Note: the PDK is modified. The flow below ran on ASAP7 with modified .lib files, in which the cells' delays, pin capacitances and power were randomly rescaled. The results are therefore not those of the original ASAP7. The other PDK files (.lef, .gds, wire RC) are unchanged.

## config.mk

```make
export PLATFORM = asap7
export DESIGN_NAME = lfsr8_err_count
export DESIGN_NICKNAME = d
export VERILOG_FILES = /design/src/rtl/lfsr8_err_count.sv
export SDC_FILE = /design/constraint.sdc
export NUM_CORES = 1
export LEC_CHECK = 0
export BUFFER_PORTS_ARGS = -buffer_cell BUFx2_ASAP7_75t_R
export CORE_MARGIN = 1
export CORE_UTILIZATION = 50
export CORNER = TC
export CTS_BUF_LIST = BUFx8_ASAP7_75t_R
export DETAILED_ROUTE_END_ITERATION = 10
export PLACE_DENSITY = 0.87
export SYNTH_ARGS = -nofsm -noshare
export SYNTH_HDL_FRONTEND = slang
export SYNTH_SLANG_ARGS = --single-unit
export TC_NLDM_LIB_FILES = /design/modified/asap7sc7p5t_AO_RVT_TT_nldm_211120.lib /design/modified/asap7sc7p5t_INVBUF_RVT_TT_nldm_220122.lib /design/modified/asap7sc7p5t_OA_RVT_TT_nldm_211120.lib /design/modified/asap7sc7p5t_SIMPLE_RVT_TT_nldm_211120.lib /design/modified/asap7sc7p5t_SEQ_RVT_TT_nldm_220123.lib
```

## constraint.sdc

```tcl
# times in ps, capacitances in fF
create_clock -name MCLK -period 240 [get_ports MCLK]
set_input_delay 24 -clock MCLK [delete_from_list [all_inputs] [get_ports MCLK]]
set_output_delay 24 -clock MCLK [all_outputs]
set_load 2 [all_outputs]
```

## src/rtl/lfsr8_err_count.sv

```systemverilog
// Saturating error counter: clear beats increment, increment amount is 1..8.
module lfsr8_err_count #(
  parameter int CNT_W = 16
) (
  input  logic             MCLK,
  input  logic             MRST_N,
  input  logic             inc_en,
  input  logic [3:0]       inc_amt,
  input  logic             clr,
  output logic [CNT_W-1:0] cnt
);

  localparam logic [CNT_W+3:0] MAX_EXT = {4'd0, {CNT_W{1'b1}}};

  logic [CNT_W+3:0] sum;
  logic [CNT_W-1:0] cnt_d;

  // Add in a widened domain so a multi-bit step clamps at all-ones instead of wrapping.
  always_comb begin
    sum   = {4'd0, cnt} + {{CNT_W{1'b0}}, inc_amt};
    cnt_d = cnt;
    if (clr) begin
      cnt_d = '0;
    end else if (inc_en) begin
      cnt_d = (sum > MAX_EXT) ? {CNT_W{1'b1}} : sum[CNT_W-1:0];
    end
  end

  // Count register.
  always_ff @(posedge MCLK or negedge MRST_N) begin
    if (!MRST_N) cnt <= '0;
    else         cnt <= cnt_d;
  end

endmodule

```

## asap7_excerpts/config.mk

```make
# Excerpt of asap7/config.mk
# A value set with ?= is a default, which the design's own settings replace.
export DONT_USE_CELLS          = *x1p*_ASAP7* *xp*_ASAP7*
export DONT_USE_CELLS          += SDF* ICG*
export IO_PLACER_H             ?= M4
export IO_PLACER_V             ?= M5
export MIN_ROUTING_LAYER       ?= M2
export MIN_CLK_ROUTING_LAYER   ?= M4
export MAX_ROUTING_LAYER       ?= M7
```

## asap7_excerpts/tech.lef

```lef
# Excerpt of asap7/lef/asap7_tech_1x_201209.lef
LAYER M2
  TYPE ROUTING ;
  DIRECTION HORIZONTAL ;
  WIDTH 0.018 ;
  PITCH 0.045 0.036 ;
END M2
LAYER M3
  TYPE ROUTING ;
  DIRECTION VERTICAL ;
  PITCH 0.036 ;
  WIDTH 0.018 ;
END M3
LAYER M4
  TYPE ROUTING ;
  DIRECTION HORIZONTAL ;
  PITCH 0.048 ;
  WIDTH 0.024 ;
END M4
LAYER M5
  TYPE ROUTING ;
  DIRECTION VERTICAL ;
  PITCH 0.048 ;
  WIDTH 0.024 ;
END M5
LAYER M6
  TYPE ROUTING ;
  DIRECTION HORIZONTAL ;
  PITCH 0.064 ;
  WIDTH 0.032 ;
END M6
LAYER M7
  TYPE ROUTING ;
  DIRECTION VERTICAL ;
  PITCH 0.064 ;
  WIDTH 0.032 ;
  TYPE ROUTING ;
  DIRECTION VERTICAL ;
END M7
# Excerpt of asap7/lef/asap7sc7p5t_28_R_1x_220121a.lef
SITE asap7sc7p5t
  CLASS CORE ;
  SIZE 0.054 BY 0.270 ;
END asap7sc7p5t
```

## asap7_excerpts/setRC.tcl

```tcl
# Excerpt of asap7/setRC.tcl
# kohm/um and fF/um, for estimates until the routed wires are extracted.
set_layer_rc -layer M2 -resistance 4.62311E-02 -capacitance 1.84542E-01
set_layer_rc -layer M3 -resistance 3.63251E-02 -capacitance 1.53955E-01
set_layer_rc -layer M4 -resistance 2.03083E-02 -capacitance 1.89434E-01
set_layer_rc -layer M5 -resistance 1.93005E-02 -capacitance 1.71593E-01
set_layer_rc -layer M6 -resistance 1.18619E-02 -capacitance 1.76146E-01
set_layer_rc -layer M7 -resistance 1.25311E-02 -capacitance 1.47030E-01
set_wire_rc -signal -resistance 3.23151E-02 -capacitance 1.73323E-01
set_wire_rc -clock -resistance 5.13971E-02 -capacitance 1.44549E-01
```

## asap7_excerpts/modified/cells.lib

```liberty
/* Modified .lib (not the original ASAP7 values) */
/* Excerpt of the modified library that the flow read. It holds, for a selection of cell families,
   the type with the most total area after synthesis (run 1). It also covers part of the worst setup
   path after synthesis (run 1). Delay tables are given for some arcs of that path, cut to the rows
   and columns near its slews and loads. Of an arc's conditions, only those that set its delay on
   the path are kept. Further tables are examples, with their first few index points only. All files
   have the units and conditions of the first. Other cells, attributes and tables are omitted. */
/* /design/modified/asap7sc7p5t_AO_RVT_TT_nldm_211120.lib (modified) */
library (asap7sc7p5t_AO_RVT_TT_nldm_211120) {
  delay_model : table_lookup;
  capacitive_load_unit (1,ff);
  leakage_power_unit : "1pW";
  time_unit : "1ps";
  voltage_unit : "1V";
  nom_voltage : 0.7;
  lu_table_template (delay_template_7x7_x1) {
    variable_1 : input_net_transition;
    variable_2 : total_output_net_capacitance;
  }
  cell (AO221x1_ASAP7_75t_R) {
    area : 0.1458;
    leakage_power () {
      value : 186.873;
    }
    pin (Y) {
      direction : output;
      function : "(A1 * A2) + (B1 * B2) + (C)";
      timing () {
        related_pin : "C";
        timing_sense : positive_unate;
        timing_type : combinational;
        when : "(A1 * !A2 * B1 * !B2)";
        cell_fall (delay_template_7x7_x1) {
          index_1 ("10, 20, 40");
          index_2 ("0.72, 1.44");
          values ( \
            "21.7078, 24.263", \
            "23.4524, 26.0193", \
            "26.8173, 29.3816" \
          );
        }
      }
    }
    pin (A1) {
      direction : input;
      capacitance : 0.325618;
      rise_capacitance : 0.320795;
      fall_capacitance : 0.325618;
    }
    pin (A2) {
      direction : input;
      capacitance : 0.301948;
      rise_capacitance : 0.30042;
      fall_capacitance : 0.301948;
    }
    pin (B1) {
      direction : input;
      capacitance : 0.357307;
      rise_capacitance : 0.357175;
      fall_capacitance : 0.357307;
    }
    pin (B2) {
      direction : input;
      capacitance : 0.334618;
      rise_capacitance : 0.334618;
      fall_capacitance : 0.330789;
    }
    pin (C) {
      direction : input;
      capacitance : 0.332344;
      rise_capacitance : 0.327924;
      fall_capacitance : 0.332344;
    }
  }
}
/* /design/modified/asap7sc7p5t_INVBUF_RVT_TT_nldm_220122.lib (modified) */
library (asap7sc7p5t_INVBUF_RVT_TT_nldm_211120) {
  lu_table_template (delay_template_7x7_x1) {
    variable_1 : input_net_transition;
    variable_2 : total_output_net_capacitance;
  }
  power_lut_template (power_template_7x7_x1) {
    variable_1 : input_transition_time;
    variable_2 : total_output_net_capacitance;
  }
  cell (BUFx6f_ASAP7_75t_R) {
    area : 0.1458;
    leakage_power () {
      value : 757.153;
    }
    pin (Y) {
      direction : output;
      function : "A";
      timing () {
        related_pin : "A";
        timing_sense : positive_unate;
        timing_type : combinational;
        cell_rise (delay_template_7x7_x1) {
          index_1 ("5, 10");
          index_2 ("2.88, 5.76");
          values ( \
            "8.81334, 10.2662", \
            "9.85194, 11.3018" \
          );
        }
      }
    }
    pin (A) {
      direction : input;
      capacitance : 0.974325;
      rise_capacitance : 0.973369;
      fall_capacitance : 0.974325;
    }
  }
  cell (INVx1_ASAP7_75t_R) {
    area : 0.04374;
    leakage_power () {
      value : 56.2747;
    }
    pin (Y) {
      direction : output;
      function : "!A";
      timing () {
        related_pin : "A";
        timing_sense : negative_unate;
        timing_type : combinational;
        cell_rise (delay_template_7x7_x1) {
          index_1 ("10, 20");
          index_2 ("2.88, 5.76, 11.52");
          values ( \
            "13.3309, 22.1283, 39.61", \
            "16.2967, 24.9923, 42.3822" \
          );
        }
      }
      internal_power () {
        related_pin : "A";
        rise_power (power_template_7x7_x1) {
          index_1 ("5, 10, 20");
          index_2 ("0.72, 1.44");
          values ( \
            "0.137381, 0.140975", \
            "0.131348, 0.134739", \
            "0.129232, 0.131376" \
          );
        }
      }
    }
    pin (A) {
      direction : input;
      capacitance : 0.483544;
      rise_capacitance : 0.483544;
      fall_capacitance : 0.483325;
    }
  }
}
/* /design/modified/asap7sc7p5t_OA_RVT_TT_nldm_211120.lib (modified) */
library (asap7sc7p5t_OA_RVT_TT_nldm_211120) {
  lu_table_template (delay_template_7x7_x1) {
    variable_1 : input_net_transition;
    variable_2 : total_output_net_capacitance;
  }
  cell (OA211x2_ASAP7_75t_R) {
    area : 0.11664;
    leakage_power () {
      value : 199.642;
    }
    pin (Y) {
      direction : output;
      function : "(A1 * B * C) + (A2 * B * C)";
      timing () {
        related_pin : "A2";
        timing_sense : positive_unate;
        timing_type : combinational;
        cell_rise (delay_template_7x7_x1) {
          index_1 ("10, 20");
          index_2 ("1.44, 2.88");
          values ( \
            "18.5911, 21.4462", \
            "20.6935, 23.5701" \
          );
        }
      }
    }
    pin (A1) {
      direction : input;
      capacitance : 0.434402;
      rise_capacitance : 0.429979;
      fall_capacitance : 0.434402;
    }
    pin (A2) {
      direction : input;
      capacitance : 0.460048;
      rise_capacitance : 0.459819;
      fall_capacitance : 0.460048;
    }
    pin (B) {
      direction : input;
      capacitance : 0.350493;
      rise_capacitance : 0.350493;
      fall_capacitance : 0.344919;
    }
    pin (C) {
      direction : input;
      capacitance : 0.359964;
      rise_capacitance : 0.359964;
      fall_capacitance : 0.352312;
    }
  }
}
/* /design/modified/asap7sc7p5t_SIMPLE_RVT_TT_nldm_211120.lib (modified) */
library (asap7sc7p5t_SIMPLE_RVT_TT_nldm_211120) {
  lu_table_template (delay_template_7x7_x1) {
    variable_1 : input_net_transition;
    variable_2 : total_output_net_capacitance;
  }
  power_lut_template (power_template_7x7_x1) {
    variable_1 : input_transition_time;
    variable_2 : total_output_net_capacitance;
  }
  cell (AND3x1_ASAP7_75t_R) {
    area : 0.08748;
    leakage_power () {
      value : 199.505;
    }
    pin (Y) {
      direction : output;
      function : "(A * B * C)";
    }
    pin (A) {
      direction : input;
      capacitance : 0.583857;
      rise_capacitance : 0.583211;
      fall_capacitance : 0.583857;
    }
    pin (B) {
      direction : input;
      capacitance : 0.547485;
      rise_capacitance : 0.547485;
      fall_capacitance : 0.53569;
    }
    pin (C) {
      direction : input;
      capacitance : 0.546767;
      rise_capacitance : 0.546767;
      fall_capacitance : 0.533884;
    }
  }
  cell (AND3x4_ASAP7_75t_R) {
    area : 0.20412;
    pin (Y) {
      direction : output;
      function : "(A * B * C)";
      timing () {
        related_pin : "B";
        timing_sense : positive_unate;
        timing_type : combinational;
        cell_rise (delay_template_7x7_x1) {
          index_1 ("10, 20, 40, 80");
          index_2 ("2.88, 5.76");
          values ( \
            "30.2685, 34.7514", \
            "32.9391, 37.4049", \
            "37.6188, 42.1013", \
            "44.7537, 49.3707" \
          );
        }
      }
    }
    pin (A) {
      direction : input;
      capacitance : 0.984962;
      rise_capacitance : 0.98356;
      fall_capacitance : 0.984962;
    }
    pin (B) {
      direction : input;
      capacitance : 0.943315;
      rise_capacitance : 0.943315;
      fall_capacitance : 0.907208;
    }
    pin (C) {
      direction : input;
      capacitance : 0.974943;
      rise_capacitance : 0.974943;
      fall_capacitance : 0.937788;
    }
  }
  cell (FAx1_ASAP7_75t_R) {
    area : 0.20412;
    leakage_power () {
      value : 384.062;
    }
    pin (CON) {
      direction : output;
      function : "(!A * !B) + (!A * !CI) + (!B * !CI)";
      timing () {
        related_pin : "CI";
        timing_sense : negative_unate;
        timing_type : combinational;
        when : "(!A * B)";
        cell_rise (delay_template_7x7_x1) {
          index_1 ("5, 10, 20, 40");
          index_2 ("0.72, 1.44, 2.88, 5.76");
          values ( \
            "14.6381, 19.2435, 28.2661, 46.1385", \
            "15.8571, 20.4433, 29.4734, 47.5135", \
            "18.2413, 22.8964, 31.9142, 49.9225", \
            "23.2913, 28.1113, 37.1333, 55.0278" \
          );
        }
      }
    }
    pin (SN) {
      direction : output;
      function : "(A * B * !CI) + (A * !B * CI) + (!A * B * CI) + (!A * !B * !CI)";
    }
    pin (A) {
      direction : input;
      capacitance : 1.77215;
      rise_capacitance : 1.76859;
      fall_capacitance : 1.77215;
    }
    pin (B) {
      direction : input;
      capacitance : 1.93681;
      rise_capacitance : 1.93598;
      fall_capacitance : 1.93681;
    }
    pin (CI) {
      direction : input;
      capacitance : 1.44963;
      rise_capacitance : 1.44753;
      fall_capacitance : 1.44963;
    }
  }
  cell (NAND2x1_ASAP7_75t_R) {
    area : 0.08748;
    leakage_power () {
      value : 99.4467;
    }
    pin (Y) {
      direction : output;
      function : "(!A) + (!B)";
      timing () {
        related_pin : "A";
        timing_sense : negative_unate;
        timing_type : combinational;
        cell_fall (delay_template_7x7_x1) {
          index_1 ("20, 40");
          index_2 ("1.44, 2.88");
          values ( \
            "11.1698, 14.9495", \
            "13.8627, 18.281" \
          );
        }
      }
    }
    pin (A) {
      direction : input;
      capacitance : 0.891165;
      rise_capacitance : 0.891165;
      fall_capacitance : 0.858574;
    }
    pin (B) {
      direction : input;
      capacitance : 0.891298;
      rise_capacitance : 0.889959;
      fall_capacitance : 0.891298;
    }
  }
  cell (NOR2x1_ASAP7_75t_R) {
    area : 0.08748;
    leakage_power () {
      value : 123.915;
    }
    pin (Y) {
      direction : output;
      function : "(!A * !B)";
      timing () {
        related_pin : "B";
        timing_sense : negative_unate;
        timing_type : combinational;
        cell_fall (delay_template_7x7_x1) {
          index_1 ("20, 40, 80");
          index_2 ("0.72, 1.44, 2.88");
          values ( \
            "10.2802, 13.054, 17.483", \
            "13.4449, 17.2255, 23.0598", \
            "17.7658, 22.8452, 30.8919" \
          );
        }
      }
    }
    pin (A) {
      direction : input;
      capacitance : 0.801088;
      rise_capacitance : 0.770994;
      fall_capacitance : 0.801088;
    }
    pin (B) {
      direction : input;
      capacitance : 0.813744;
      rise_capacitance : 0.813744;
      fall_capacitance : 0.811768;
    }
  }
  cell (OR3x1_ASAP7_75t_R) {
    area : 0.08748;
    leakage_power () {
      value : 216.342;
    }
    pin (Y) {
      direction : output;
      function : "(A) + (B) + (C)";
      timing () {
        related_pin : "A";
        timing_sense : positive_unate;
        timing_type : combinational;
        cell_rise (delay_template_7x7_x1) {
          index_1 ("5, 10");
          index_2 ("0.72, 1.44");
          values ( \
            "9.84548, 12.1101", \
            "11.0855, 13.3458" \
          );
        }
      }
      internal_power () {
        related_pin : "C";
        rise_power (power_template_7x7_x1) {
          index_1 ("5, 10");
          index_2 ("0.72, 1.44, 2.88");
          values ( \
            "0.0917685, 0.095608, 0.0989206", \
            "0.088385, 0.0921531, 0.0960668" \
          );
        }
      }
    }
    pin (A) {
      direction : input;
      capacitance : 0.585594;
      rise_capacitance : 0.585594;
      fall_capacitance : 0.583518;
    }
    pin (B) {
      direction : input;
      capacitance : 0.547531;
      rise_capacitance : 0.536326;
      fall_capacitance : 0.547531;
    }
    pin (C) {
      direction : input;
      capacitance : 0.547815;
      rise_capacitance : 0.535563;
      fall_capacitance : 0.547815;
    }
  }
  cell (TIEHIx1_ASAP7_75t_R) {
    area : 0.04374;
    leakage_power () {
      value : 1.33279;
    }
    pin (H) {
      direction : output;
      function : "1";
    }
  }
  cell (XNOR2x2_ASAP7_75t_R) {
    area : 0.16038;
    leakage_power () {
      value : 319.325;
    }
    pin (Y) {
      direction : output;
      function : "(A * B) + (!A * !B)";
      timing () {
        related_pin : "A";
        timing_sense : positive_unate;
        timing_type : combinational;
        when : "B";
        cell_rise (delay_template_7x7_x1) {
          index_1 ("5, 10");
          index_2 ("1.44, 2.88");
          values ( \
            "18.9925, 22.1977", \
            "19.9939, 23.1987" \
          );
        }
      }
    }
    pin (A) {
      direction : input;
      capacitance : 0.943475;
      rise_capacitance : 0.939341;
      fall_capacitance : 0.943475;
    }
    pin (B) {
      direction : input;
      capacitance : 0.912138;
      rise_capacitance : 0.912138;
      fall_capacitance : 0.810697;
    }
  }
}
/* /design/modified/asap7sc7p5t_SEQ_RVT_TT_nldm_220123.lib (modified) */
library (asap7sc7p5t_SEQ_RVT_TT_nldm_220123) {
  lu_table_template (delay_template_7x7) {
    variable_1 : input_net_transition;
    variable_2 : total_output_net_capacitance;
  }
  power_lut_template (passive_power_template_7x1) {
    variable_1 : input_transition_time;
  }
  cell (DFFASRHQNx1_ASAP7_75t_R) {
    area : 0.37908;
    leakage_power () {
      value : 666.562;
    }
    pin (QN) {
      direction : output;
      function : "IQN";
      timing () {
        related_pin : "CLK";
        timing_sense : non_unate;
        timing_type : rising_edge;
        cell_fall (delay_template_7x7) {
          index_1 ("5, 10");
          index_2 ("0.72, 1.44");
          values ( \
            "37.6677, 41.8558", \
            "38.9, 43.0977" \
          );
        }
      }
    }
    pin (CLK) {
      direction : input;
      capacitance : 0.388835;
      rise_capacitance : 0.388835;
      fall_capacitance : 0.387321;
      internal_power () {
        when : "(!D * !RESETN * !SETN * !QN)";
        rise_power (passive_power_template_7x1) {
          index_1 ("5, 10");
          values ( \
            "0.309736, 0.306365" \
          );
        }
      }
    }
    pin (D) {
      direction : input;
      capacitance : 0.47181;
      rise_capacitance : 0.47181;
      fall_capacitance : 0.469354;
    }
    pin (RESETN) {
      direction : input;
      capacitance : 0.621424;
      rise_capacitance : 0.621424;
      fall_capacitance : 0.619352;
    }
    pin (SETN) {
      direction : input;
      capacitance : 0.906738;
      rise_capacitance : 0.904882;
      fall_capacitance : 0.906738;
    }
    ff (IQN,IQNN) {
      clear : "!SETN";
      clocked_on : "CLK";
      next_state : "!D";
      preset : "!RESETN";
    }
  }
}
```

The following results are with the modified .lib, not the original.
== Word level (Yosys, flattened, before mapping) ==
Cells that the tools add are included.

* Logic and storage cells: 7
* Input port bits: 8
* Register bits: 16
* Output and inout bits: 16

* Reductions and logical operators: 1
* Magnitude comparators: 1
* $add $sub $neg: 1
* Multiplexer cells: 3

{| class="wikitable"
|+ Operators with widths
! cell !! count
|-
| two-way mux 16 bit || 3
|-
| adder 16 x 4 -> 17 bit || 1
|-
| > comparator 17 x 16 -> 1 bit (second input constant) || 1
|-
| nonzero test 2 bit || 1
|}

== Depth between registers and ports, before layout ==
Gate-level depths: netlist (run 1).

* Word-level depth: 5
* Gate-level depth with buffers: 12
* Mapped depth without buffers: 9

== Least setup slack after synthesis (run 1) ==
No wires, ideal clock.

* Kind: register to register
* Start: reg cnt[0]
* End: reg cnt[12]
* Stages on the path, launching flop included: 11
* Setup time: 12.9 ps
* Path buffers: 1
* Arrival: 235.3 ps
* Path slack: -8.2 ps
* Period minus slack after synthesis: 248.2 ps
* Data required time: 227.1 ps
* Cell sequence: DFFASRHQNx1 > INVx1 > NAND2x1 > FAx1 > NOR2x1 > AO221x1 > AOI211x1 > AND3x4 > AND3x1 > OA211x2 > BUFx6f

* Longest elaborated chain between the ends: 5

{| class="wikitable"
|+ RTL lines
! what !! line !! text
|-
| start, declared || 10 || <nowiki>output logic [CNT_W-1:0] cnt</nowiki>
|-
| start signal, assigned || 32 || <nowiki>else cnt <= cnt_d;</nowiki>
|-
| adder 16 x 4 -> 17 bit (*) || 20 || <nowiki>sum = {4'd0, cnt} + {{CNT_W{1'b0}}, inc_amt};</nowiki>
|-
| > comparator 17 x 16 -> 1 bit || 25 || <nowiki>cnt_d = (sum > MAX_EXT) ? {CNT_W{1'b1}} : sum[CNT_W-1:0];</nowiki>
|-
| two-way mux 16 bit (*) || 25 ||
|-
| two-way mux 16 bit (*) || 24 || <nowiki>end else if (inc_en) begin</nowiki>
|-
| two-way mux 16 bit (*) || 22 || <nowiki>if (clr) begin</nowiki>
|}

Mark *: on every way between the ends. The rest lies on a longest branch, timed or not. The select of a mux whose other input is x is not followed.
A chain may end at the register's enable or synchronous reset.

== Final worst setup path (run 1) ==
Ends and elaborated chain as after synthesis.

== The excerpt's cells in the synthesized netlist (run 1) ==
{| class="wikitable"
|+ Cells by type
! cell !! count !! area of all instances (um^2)
|-
| DFFASRHQNx1 || 16 || 6.065
|-
| INVx1 || 25 || 1.094
|-
| OR3x1 || 11 || 0.962
|-
| OA211x2 || 8 || 0.933
|-
| AO221x1 || 4 || 0.583
|-
| BUFx6f || 3 || 0.437
|-
| NAND2x1 || 5 || 0.437
|-
| AND3x1 || 4 || 0.350
|-
| NOR2x1 || 3 || 0.262
|-
| AND3x4 || 1 || 0.204
|-
| FAx1 || 1 || 0.204
|-
| XNOR2x2 || 1 || 0.160
|-
| TIEHIx1 || 1 || 0.044
|-
| types not in the excerpt (17) || 43 || 4.520
|-
| total || 126 || 16.257
|}

== Slew, load and delay along the worst setup path after synthesis (run 1) ==
No wires, ideal clock.

* Kind: register to register
* Clock arrival at the launching flip-flop: 0.0 ps

{| class="wikitable"
|+ Arc by arc
! cell !! pins !! transitions !! input slew (ps) !! load (fF) !! cell delay (ps)
|-
| DFFASRHQNx1 || CLK->QN || rise->fall || 0.0 || 0.94 || 37.7
|-
| INVx1 || A->Y || fall->rise || 16.7 || 3.28 || 16.5
|-
| NAND2x1 || A->Y || rise->fall || 24.6 || 1.88 || 13.0
|-
| FAx1 || CI->CON || fall->rise || 14.3 || 2.65 || 29.1
|-
| NOR2x1 || B->Y || rise->fall || 52.2 || 0.33 || 12.5
|-
| AO221x1 || C->Y || fall->fall || 12.7 || 1.41 || 24.6
|-
| AOI211x1 || A2->Y || fall->rise || 12.1 || 2.14 || 16.5
|-
| AND3x4 || B->Y || rise->rise || 27.7 || 2.37 || 33.9
|-
| AND3x1 || C->Y || rise->rise || 14.4 || 0.46 || 25.1
|-
| OA211x2 || A2->Y || rise->rise || 11.4 || 0.97 || 18.0
|-
| BUFx6f || A->Y || rise->rise || 8.5 || 0.47 || 8.3
|}

* Arrival: 235.3 ps
* Data required time: 227.1 ps
* Path slack: -8.2 ps

The following results are with the modified .lib, not the original.
==> out/qor.yml, run 1 <==
timing:
  hold_viol: 0
  finalClockSkew_ps: 0.840
  period_needed_ps: 236
  slew_viol_final: 0
  tightestPinTransition_ps: 52.4
  grt_setup_unrepaired: "true"
  fmaxAchievable_ghz: 4.23
  slew_headroom: 0.836
  finalSetupViolCount: 0
  finalCritPeriodShare: 0.985
  setup_slack_ps: 3.64
power_and_ir_drop:
  vdd_ir_drop_max_v: 0.00393
  swShare: 0.299
  combPwrFrac: 0.219
  clockPowerShare: 0.351
  pwr_density_cell_nw_per_um2: 6890
  pwr-share-seq: 0.430
  p_sw_uw: 41.5
  power.internal_uw: 97.3
  leakage_uw: 0.0265
critical_path:
  worstPathArrival_ps: 249
  slowest_stage: "DFFASRHQNx1"
  max_stage_delay_ps: 44
  critPathCaptureType: "flop"
  path_class: "flop to flop"
  cp-start-kind: "flop"
  path_cells: "INVx2 > NAND2x2 > FAx1 > BUFx3 > NAND2x1 > AO221x1 > AOI211x1 > AND3x4 > AND3x1 > OA211x2"
  required_ps: 252
  r2r_slack_ps: 4
  critPathTopFamily: "simple AND/OR/NAND/NOR gates"
  crit_buf_inv: 2
  cp_max_fo: 4
clock_tree:
  clockBufferDepth: 2
  root_buffer: "BUFx8"
  cts_num_sinks: 16
  cts_max_level: 1
  cts_tree: "built"
  clock_latency_ps: 25
  cts_made_buffers: 3
  clkTransAtPathRegs_ps: 7
synthesis:
  synth_area_leaders: "DFFASRHQNx1 37%, INVx1 6.7%, OR3x1 5.9%"
  syn_area_per_cell_sq_um: 0.129
  synth_top_area_share: 0.373
  ys_types: 30
  synth_top_flop_cell: "DFFASRHQNx1"
  ys_seq_elements: 16
  netlist_instances: 126
  ys_async_sr_fraction: 1.00
  ys_warn_count: 1
  ys_seq_area_frac: 0.373
  synth_top_cell_by_area: "DFFASRHQNx1"
  synth_area_sq_um: 16.3
placement:
  gp_congestion: 0.513
  io_buffers: 23
  dpl_worst_slack_ps: 0.165
  dp_hpwl_um: 242
floorplan:
  pin_count: 24
  die_w_um: 7.70
  row_count: 20
  fp.dieH_um: 7.70
  core_area_sq_um: 30.6
  initial_core_util: 0.531
  die_area_sq_um: 59.3
finish:
  largest_reg_flops: 16
  drive_above_1_share: 0.370
  syn2layout_area_growth_pct: 23.9
  final_util: 0.658
  largest_register: "cnt"
  antenna_cells: 0
  top_regs: "cnt: 16 flops"
  final_nets: 176
grt:
  grt_pass1_vias: 1258
  busiest_layer: "M3"
  grt_usage: 0.0710
  grt_overflow: 0
  gr-usage-m4: 0.0240
  grt_pass1_wl_um: 534
  grt.m3_usage: 0.149
  grt_max_degree: 17
  use_m2: 0.138
run:
  maxCapViolCount: 0
detailed_routing:
  via_count: 1246
  avgRoutedWirePerCell_um: 1.57
  final_antenna_net_count: 0
  vias_per_cell: 6.08
  drtIter0Drc: 15
  drt-total-wl_um: 322
  drc: 0
  first_pass_iters: 4
min_path:
  min_path_type: "input port to asynchronous set/reset pin"
run_status:
  outcome: "finished clean"
worst register-to-register path: cells and delay by family (launching register included):
family          cells  stage delay, ps
compound gates      3              55
flops               1              44
fa+ha+maj           1              25
simple gates        4              73
buf+inv             2              27
stage by stage:
step	hold WS (ps)	cell area (sq um)	power (uW)	TNS, ps	std cells
2_1_floorplan	8.76	17.0	83.1	-5.59	141
3_3_place_gp	26.6	19.0	88.8	0	196
3_5_place_dp	26.8	19.0	89.3	0	196
4_1_cts	0.741	19.6	139	0	200
5_1_grt	1.87	20.1	145	-5.24	205
6_report	0.129	20.1	139	0	205
synthesized netlist by cell type (2+ instances only):
| master | instances |
|---|---|
| AOI21x1 | 4 |
| OAI21x1 | 4 |
| OA21x2 | 4 |
| NAND2x1 | 5 |
| OR3x1 | 11 |
| AO21x1 | 5 |
| INVx2 | 2 |
| AND3x1 | 4 |
| AND2x2 | 3 |
| BUFx3 | 2 |
| BUFx2 | 5 |
| AOI211x1 | 2 |
| AO221x1 | 4 |
| OR5x1 | 2 |
| INVx1 | 25 |
| DFFASRHQNx1 | 16 |
| NOR2x1 | 3 |
| OA211x2 | 8 |
| OR4x1 | 4 |
| BUFx6f | 3 |
kinds of logic (layout without fill, tap and decap cells):
group | after synthesis | after routing | share of synthesized area
AOI/OAI and AO/OA | 32 | 32 | 0.235
xor gates and xnor gates | 2 | 2 | 0.0197
adders and majority gates | 1 | 1 | 0.0126
buffers and inverters | 37 | 61 | 0.135
DFF | 16 | 16 | 0.373
other | 1 | 16 | 0.00269
and+or+nand+nor | 37 | 37 | 0.222
metal layers:
layer	wire (um)	share of wire	vias to the layer above
M1	-	-	485
M2	102	0.32	670
M3	166	0.52	72
M4	33	0.10	19
M5	20	0.062	0
M6	0	0	0
M7	0	0	-
final timing paths:
path,startpoint,to,cells past startpoint
setup / recovery,cnt[0],cnt[12],10
setup reg to reg,cnt[0],cnt[12],10
hold reg to reg,cnt[15],cnt[15],1
min in group MCLK,clr,cnt[15],2
hold / removal,MRST_N,cnt[15],1
max in group asynchronous,MRST_N,cnt[7],1
power groups by stage:
stage | Combinational (uW) | Sequential (uW) | Clock (uW)
finish | 30.4 | 59.6 | 48.8
global route | 32.3 | 59.8 | 52.8
global placement | 28.6 | 60.2 | 0
floorplan | 23.3 | 59.8 | 0
detailed placement | 29.0 | 60.3 | 0
CTS | 29.2 | 59.6 | 49.9
timing repair:
| item | CTS | global route |
|---|---|---|
| pin swaps | 1 | 5 |
| setup buffers | 1 | 5 |
| resized for setup | 0 | 3 |
| hold buffers | 0 | 0 |
| setup endpoints to repair | 1 | 4 |
cell usage in the layout, fill, tap and decap left out:
cell type,netlist,layout
OR4x1,4,4
OR5x1,2,2
BUFx8,0,3
BUFx6f,3,1
BUFx3,2,7
DFFASRHQNx1,16,16
XNOR2x2,1,1
AND3x4,1,1
AND3x2,1,1
OA21x2,4,4
AOI21x1,4,4
NOR2x2,1,1
AO21x2,0,1
FAx1,1,1
OAI21x1,4,4
INVx1,25,24
OR2x2,1,1
OA222x2,1,1
NAND2x2,0,1
TIEHIx1,1,16
AOI211x1,2,2
AO221x1,4,4
XOR2x2,1,1
NOR2x1,3,3
AND2x2,3,3
BUFx2,5,23
AND3x1,4,4
INVx2,2,3
AO21x1,5,4
NAND2x1,5,4
OR3x1,11,11
OA211x2,8,8
NAND3x1,1,1
cell type report:
class	count	area, sq um
sequential	16	6.07
tie	16	0.700
inverter	27	1.22
multi-input combinational	72	8.03
timing repair buffer	31	2.43
tap	40	1.17
clock buffer	3	0.525
fill	160	10.5
Note: power is estimated with default switching activity, not from simulation.
==> run 2: changes to the inputs <==
--- a/config.mk
+++ b/config.mk
@@ -7,11 +7,11 @@
 export LEC_CHECK = 0
 export BUFFER_PORTS_ARGS = -buffer_cell BUFx2_ASAP7_75t_R
 export CORE_MARGIN = 1
-export CORE_UTILIZATION = 50
+export CORE_UTILIZATION = 35
 export CORNER = TC
 export CTS_BUF_LIST = BUFx8_ASAP7_75t_R
 export DETAILED_ROUTE_END_ITERATION = 10
-export PLACE_DENSITY = 0.87
+export PLACE_DENSITY = 0.68
 export SYNTH_ARGS = -nofsm -noshare
 export SYNTH_HDL_FRONTEND = slang
 export SYNTH_SLANG_ARGS = --single-unit
The following results are with the modified .lib, not the original.
==> out/qor.yml, run 2 (synthesized netlist as in run 1, its figures left out) <==
critical_path:
  required_ps: 253  # about the same
  path_cells: "INVx2 > NAND2x2 > FAx1 > BUFx3 > NOR2x1 > AO221x1 > AOI211x1 > AND3x4 > AND3x1 > OA211x2"
  cp_max_fo: 4  # unchanged
  max_stage_delay_ps: 44  # about the same
  cp-start-kind: "flop"
  worstPathArrival_ps: 249  # about the same
  r2r_cells: 10  # unchanged
  path_class: "flop to flop"
  slowest_stage: "DFFASRHQNx1"
  critPathLaunch: "cnt[0]"
  critPathCaptureType: "flop"
  rr_startpoint: "cnt[0]"
timing:
  finalSetupViolCount: 0  # unchanged
  slew_viol_final: 0  # unchanged
  finalCritPeriodShare: 0.987  # +0.00166
  finalClockSkew_ps: 1.08  # +0.235 ps
  hold-worst-slack_ps: 1.01  # +0.876 ps
  period_needed_ps: 237  # +0.398 ps
  hold_viol: 0  # unchanged
  fmaxAchievable_ghz: 4.22  # -0.17%
  tightestPinTransition_ps: 50.3  # -2.17 ps
  slew_headroom: 0.843  # +0.00678
grt:
  grt_overflow: 0  # unchanged
  grt_pass1_wl_um: 507  # -5.1%
  grt_usage: 0.0520  # -0.0190
  grt_max_degree: 17  # unchanged
  grt_pass1_vias: 1130  # -10%
finish:
  layout_commonest_cell: "INVx1"
  fillers: 212  # +33%
  largest_register: "cnt"
  multi_input_area_sq_um: 8.02  # -0.18%
  final_nets: 174  # -1.1%
  syn2layout_area_growth_pct: 24.9
  top_regs: "cnt: 16 flops"
  antenna_cells: 0  # unchanged
  seq_area_sq_um: 6.07  # unchanged
  largest_reg_flops: 16  # unchanged
  mostFrequentLayoutCells: "24 x INVx1, 23 x BUFx2, 16 x DFFASRHQNx1, 16 x TIEHIx1, 11 x OR3x1"
  drive_above_1_share: 0.360  # -0.00994
detailed_routing:
  drc: 0  # unchanged
  final_antenna_net_count: 0  # unchanged
  wl_m2_um: 125  # +23%
  drt-total-wl_um: 320  # -0.62%
  first_pass_iters: 2  # -2
  vias_per_cell: 5.74  # -5.6%
  wl_m3_um: 148  # -11%
  avgRoutedWirePerCell_um: 1.51  # -3.9%
  drtIter0Drc: 17  # +2
  via_count: 1216  # -2.4%
  dr_wl_m4_um: 39  # +18%
power_and_ir_drop:
  swShare: 0.290  # -0.00897
  total_power_uw: 149  # +7.5%
  combPwrFrac: 0.202  # -0.017
  clockPowerShare: 0.399  # +0.048
  pwr_density_cell_nw_per_um2: 7350  # +6.7%
  p_sw_uw: 43.3  # +4.3%
  leakage_uw: 0.0258  # -2.6%
  pwr-share-seq: 0.399  # -0.031
  vdd_ir_drop_max_v: 0.00220  # -44%
  power.internal_uw: 106  # +8.9%
placement:
  io_buffers: 23  # unchanged
  dp_hpwl_um: 251  # +3.4%
  gp_congestion: 0.503  # -1.9%
clock_tree:
  clkTransAtPathRegs_ps: 8  # about the same
  clockBufferDepth: 2  # unchanged
  cts_max_level: 1  # unchanged
  cts_tree: "built"
  cts_num_sinks: 16  # unchanged
  cts_made_buffers: 3  # unchanged
  root_buffer: "BUFx8"
  clock_latency_ps: 25  # about the same
  cts_resized: 0  # unchanged
floorplan:
  fp.dieH_um: 8.82  # +14%
  pin_count: 24  # unchanged
  initial_core_util: 0.372  # -0.159
  core_area_sq_um: 43.7  # +43%
  die_w_um: 8.82  # +14%
  row_count: 24  # +20%
  die_area_sq_um: 77.7  # +31%
min_path:
  min_path_type: "input port to asynchronous set/reset pin"
run_status:
  outcome: "finished clean"
run:
  maxCapViolCount: 0  # unchanged
-- run 2: changes by cell type in the layout (fill, tap and decap cells not counted) --
cell,change
AO21x1,+1
AO21x2,-1
BUFx6f,-1
BUFx3,-1
BUFx8,+1
-- run 2: cell type report --
cell class                      instances  share of cell area
Multi-Input combinational cell         72               0.395
Sequential cell                        16               0.299
Timing Repair Buffer                   29               0.108
Tap cell                               48              0.0689
Inverter                               27              0.0603
Clock buffer                            4              0.0345
Tie cell                               16              0.0345
-- run 2: final timing paths --
path,endpoint,slack [ps]
setup / recovery,cnt[12],3
hold / removal,cnt[13],1
setup reg to reg,cnt[12],3
hold reg to reg,cnt[15],41
max in group asynchronous,cnt[4],230
min in group MCLK,cnt[15],8
-- run 2: power groups by stage --
| stage | Clock, uW | Sequential (uW) | Combinational, uW |
|---|---|---|---|
| after floorplan | 0 | 59.8 | 23.3 |
| after global placement | 0 | 60.2 | 28.9 |
| after detailed placement | 0 | 60.3 | 29.2 |
| after CTS | 61.0 | 59.5 | 29.3 |
| after global routing | 63.1 | 59.7 | 31.9 |
| final | 59.6 | 59.6 | 30.1 |
-- run 2: routing by layer --
metal,GRT usage,up-vias,part of all wire
M3,0.0996,79,0.46
M4,0.0282,12,0.12
M5,0.0134,0,0.019
M1,-,482,-
M2,0.113,643,0.39
M7,0,-,0
M6,0,0,0
-- run 2: timing repair --
| item | CTS | global route |
|---|---|---|
| setup buffers | 0 | 4 |
| setup endpoints to repair | 1 | 5 |
| pin swaps | 1 | 4 |
| hold buffers | 0 | 0 |
-- run 2: per-stage QoR --
step / instances / worst slack (ps) / setup TNS (ps) / util / instance area, sq um
final: 212 / 3.24 / 0 / 0.464 / 20.3
after global routing: 212 / -4.04 / -7.82 / 0.464 / 20.3
after CTS: 208 / 1.03 / 0 / 0.456 / 20.0
after detailed placement: 204 / 1.46 / 0 / 0.440 / 19.3
after global placement: 204 / 7.45 / 0 / 0.440 / 19.3
after floorplan: 141 / -3.46 / -5.59 / - / 17.0
-- run 2: worst max-delay path, delay by kind of cell (launching register included) --
kind	cells	cell delay (ps)
AOI/OAI and AO/OA	3	59
buffers and inverters	2	27
adders and majority gates	1	16
and+or+nand+nor	4	76
DFF	1	44
==> run 3: changes to the inputs <==
--- a/config.mk
+++ b/config.mk
@@ -6,12 +6,14 @@
 export NUM_CORES = 1
 export LEC_CHECK = 0
 export BUFFER_PORTS_ARGS = -buffer_cell BUFx2_ASAP7_75t_R
+export CELL_PAD_IN_SITES_DETAIL_PLACEMENT = 1
+export CELL_PAD_IN_SITES_GLOBAL_PLACEMENT = 1
 export CORE_MARGIN = 1
 export CORE_UTILIZATION = 35
 export CORNER = TC
 export CTS_BUF_LIST = BUFx8_ASAP7_75t_R
 export DETAILED_ROUTE_END_ITERATION = 10
-export PLACE_DENSITY = 0.68
+export PLACE_DENSITY = 0.8
 export SYNTH_ARGS = -nofsm -noshare
 export SYNTH_HDL_FRONTEND = slang
 export SYNTH_SLANG_ARGS = --single-unit
The following results are with the modified .lib, not the original.
==> out/qor.yml, run 3 (synthesized netlist as in run 1, its figures left out) <==
run_status:
  outcome: "finished clean"
floorplan:
  fp.dieH_um: 8.82  # unchanged
  die_w_um: 8.82  # unchanged
  pin_count: 24  # unchanged
  core_area_sq_um: 43.7  # unchanged
  row_count: 24  # unchanged
  initial_core_util: 0.372  # unchanged
  die_area_sq_um: 77.7  # unchanged
critical_path:
  cp-start-kind: "flop"
  worstPathArrival_ps: 248  # about the same
  rr_startpoint: "cnt[0]"
  r2r_cells: 10  # unchanged
  critPathCaptureType: "flop"
  required_ps: 253  # about the same
  path_class: "flop to flop"
  r2r_slack_ps: 4  # about the same
  cp_max_fo: 7  # +3
  timing.rr.end: "cnt[9]"
finish:
  antenna_cells: 0  # unchanged
  largest_register: "cnt"
  final_nets: 174  # unchanged
  mostFrequentLayoutCells: "24 x INVx1, 23 x BUFx2, 16 x DFFASRHQNx1, 16 x TIEHIx1, 11 x OR3x1"
  top_regs: "cnt: 16 flops"
  syn2layout_area_growth_pct: 24.9  # unchanged
  drive_above_1_share: 0.360  # unchanged
  largest_reg_flops: 16  # unchanged
  layout_commonest_cell: "INVx1"
clock_tree:
  cts_resized: 0  # unchanged
  root_buffer: "BUFx8"
  cts_made_buffers: 3  # unchanged
  cts_tree: "built"
  hold_buffers: 0  # unchanged
  clock_latency_ps: 25  # about the same
  cts_num_sinks: 16  # unchanged
  cts_max_level: 1  # unchanged
  clockBufferDepth: 2  # unchanged
  clkTransAtPathRegs_ps: 8  # about the same
grt:
  grt_pass1_vias: 1219  # +7.9%
  grt_overflow: 0  # unchanged
  grt_max_degree: 17  # unchanged
  grt_usage: 0.0567  # +0.00470
  grt_pass1_wl_um: 562  # +11%
run:
  maxCapViolCount: 0  # unchanged
detailed_routing:
  drc: 0  # unchanged
  wl_m2_um: 139  # +11%
  drt-total-wl_um: 346  # +8.1%
  avgRoutedWirePerCell_um: 1.63  # +8.1%
  wl_m3_um: 170  # +15%
  first_pass_iters: 3  # +1
  final_antenna_net_count: 0  # unchanged
  via_count: 1222  # +0.49%
  dr_wl_m4_um: 29  # -26%
  drtIter0Drc: 25  # +8
  vias_per_cell: 5.76  # +0.49%
timing:
  hold_viol: 0  # unchanged
  finalSetupViolCount: 0  # unchanged
  finalClockSkew_ps: 1.07  # -0.00244 ps
  slew_viol_final: 0  # unchanged
  fmaxAchievable_ghz: 4.24  # +0.45%
  hold-worst-slack_ps: 0.515  # -0.491 ps
  period_needed_ps: 236  # -1.07 ps
  slew_headroom: 0.842  # -0.000895
  tns_ps: 0  # unchanged
  finalCritPeriodShare: 0.982  # -0.00445
  tightestPinTransition_ps: 50.5  # +0.286 ps
  grt_setup_unrepaired: "true"
placement:
  dp_hpwl_um: 270  # +7.7%
  gp_congestion: 0.490  # -2.5%
  io_buffers: 23  # unchanged
min_path:
  min_path_type: "input port to asynchronous set/reset pin"
power_and_ir_drop:
  leakage_uw: 0.0260  # +0.59%
  pwr_density_cell_nw_per_um2: 7370  # +0.31%
  vdd_ir_drop_max_v: 0.00182  # -17%
## run 3: cell counts in the layout (fill, tap and decap cells not counted)
No cell type changed its count.
## run 3: power breakdown
part	internal (uW)	switching [uW]	total (uW)
combinational	12.6	17.1	29.8
clock	36.2	24.3	60.4
sequential	56.8	2.73	59.5
## run 3: cell type report
cell class	instances	area (sq um)
multi-input combinational	72	8.02
tie	16	0.700
sequential	16	6.07
inverter	27	1.22
fill	308	23.4
timing repair buffer	29	2.20
tap	48	1.40
clock buffer	4	0.700
## run 3: metrics by stage
step / setup WS, ps / instance area [sq um] / util / std cells / total power [uW]
2_1_floorplan: -3.46 / 17.0 / - / 141 / 83.1
3_3_place_gp: 7.17 / 19.3 / 0.440 / 204 / 89.2
3_5_place_dp: 2.53 / 19.3 / 0.440 / 204 / 89.7
4_1_cts: 1.53 / 20.0 / 0.456 / 208 / 150
5_1_grt: -4.25 / 20.3 / 0.464 / 212 / 154
6_report: 4.31 / 20.3 / 0.464 / 212 / 150
## run 3: worst max-delay path by stage
stage | startpoint | end | cells past startpoint
after floorplan | cnt[0] | cnt[12] | 10
after global placement | cnt[0] | cnt[12] | 9
after detailed placement | cnt[0] | cnt[12] | 9
after CTS | cnt[0] | cnt[12] | 9
after global routing | cnt[0] | cnt[12] | 9
final | cnt[0] | cnt[9] | 10
## run 3: worst max-delay path, stage by stage (launching register included)
cell	delay, ps
DFFASRHQNx1	43
INVx2	12
NAND2x2	9
FAx1	26
NOR2x1	13
AO221x1	26
AO21x1	23
BUFx3	16
OR4x1	27
AO221x1	21
INVx1	6
## run 3: per-layer routing
metal,share of wire,global-route usage,vias to the layer above
M1,-,-,482
M2,0.40,0.123,683
M4,0.084,0.0208,10
M6,0,0,0
M5,0.017,0.0156,0
M3,0.49,0.116,47
M7,0,0,-
## run 3: repair_timing
action | in CTS | in global routing
endpoints found under the hold margin | 0 | 0
setup buffers | 0 | 4
endpoints found under the setup margin | 0 | 5
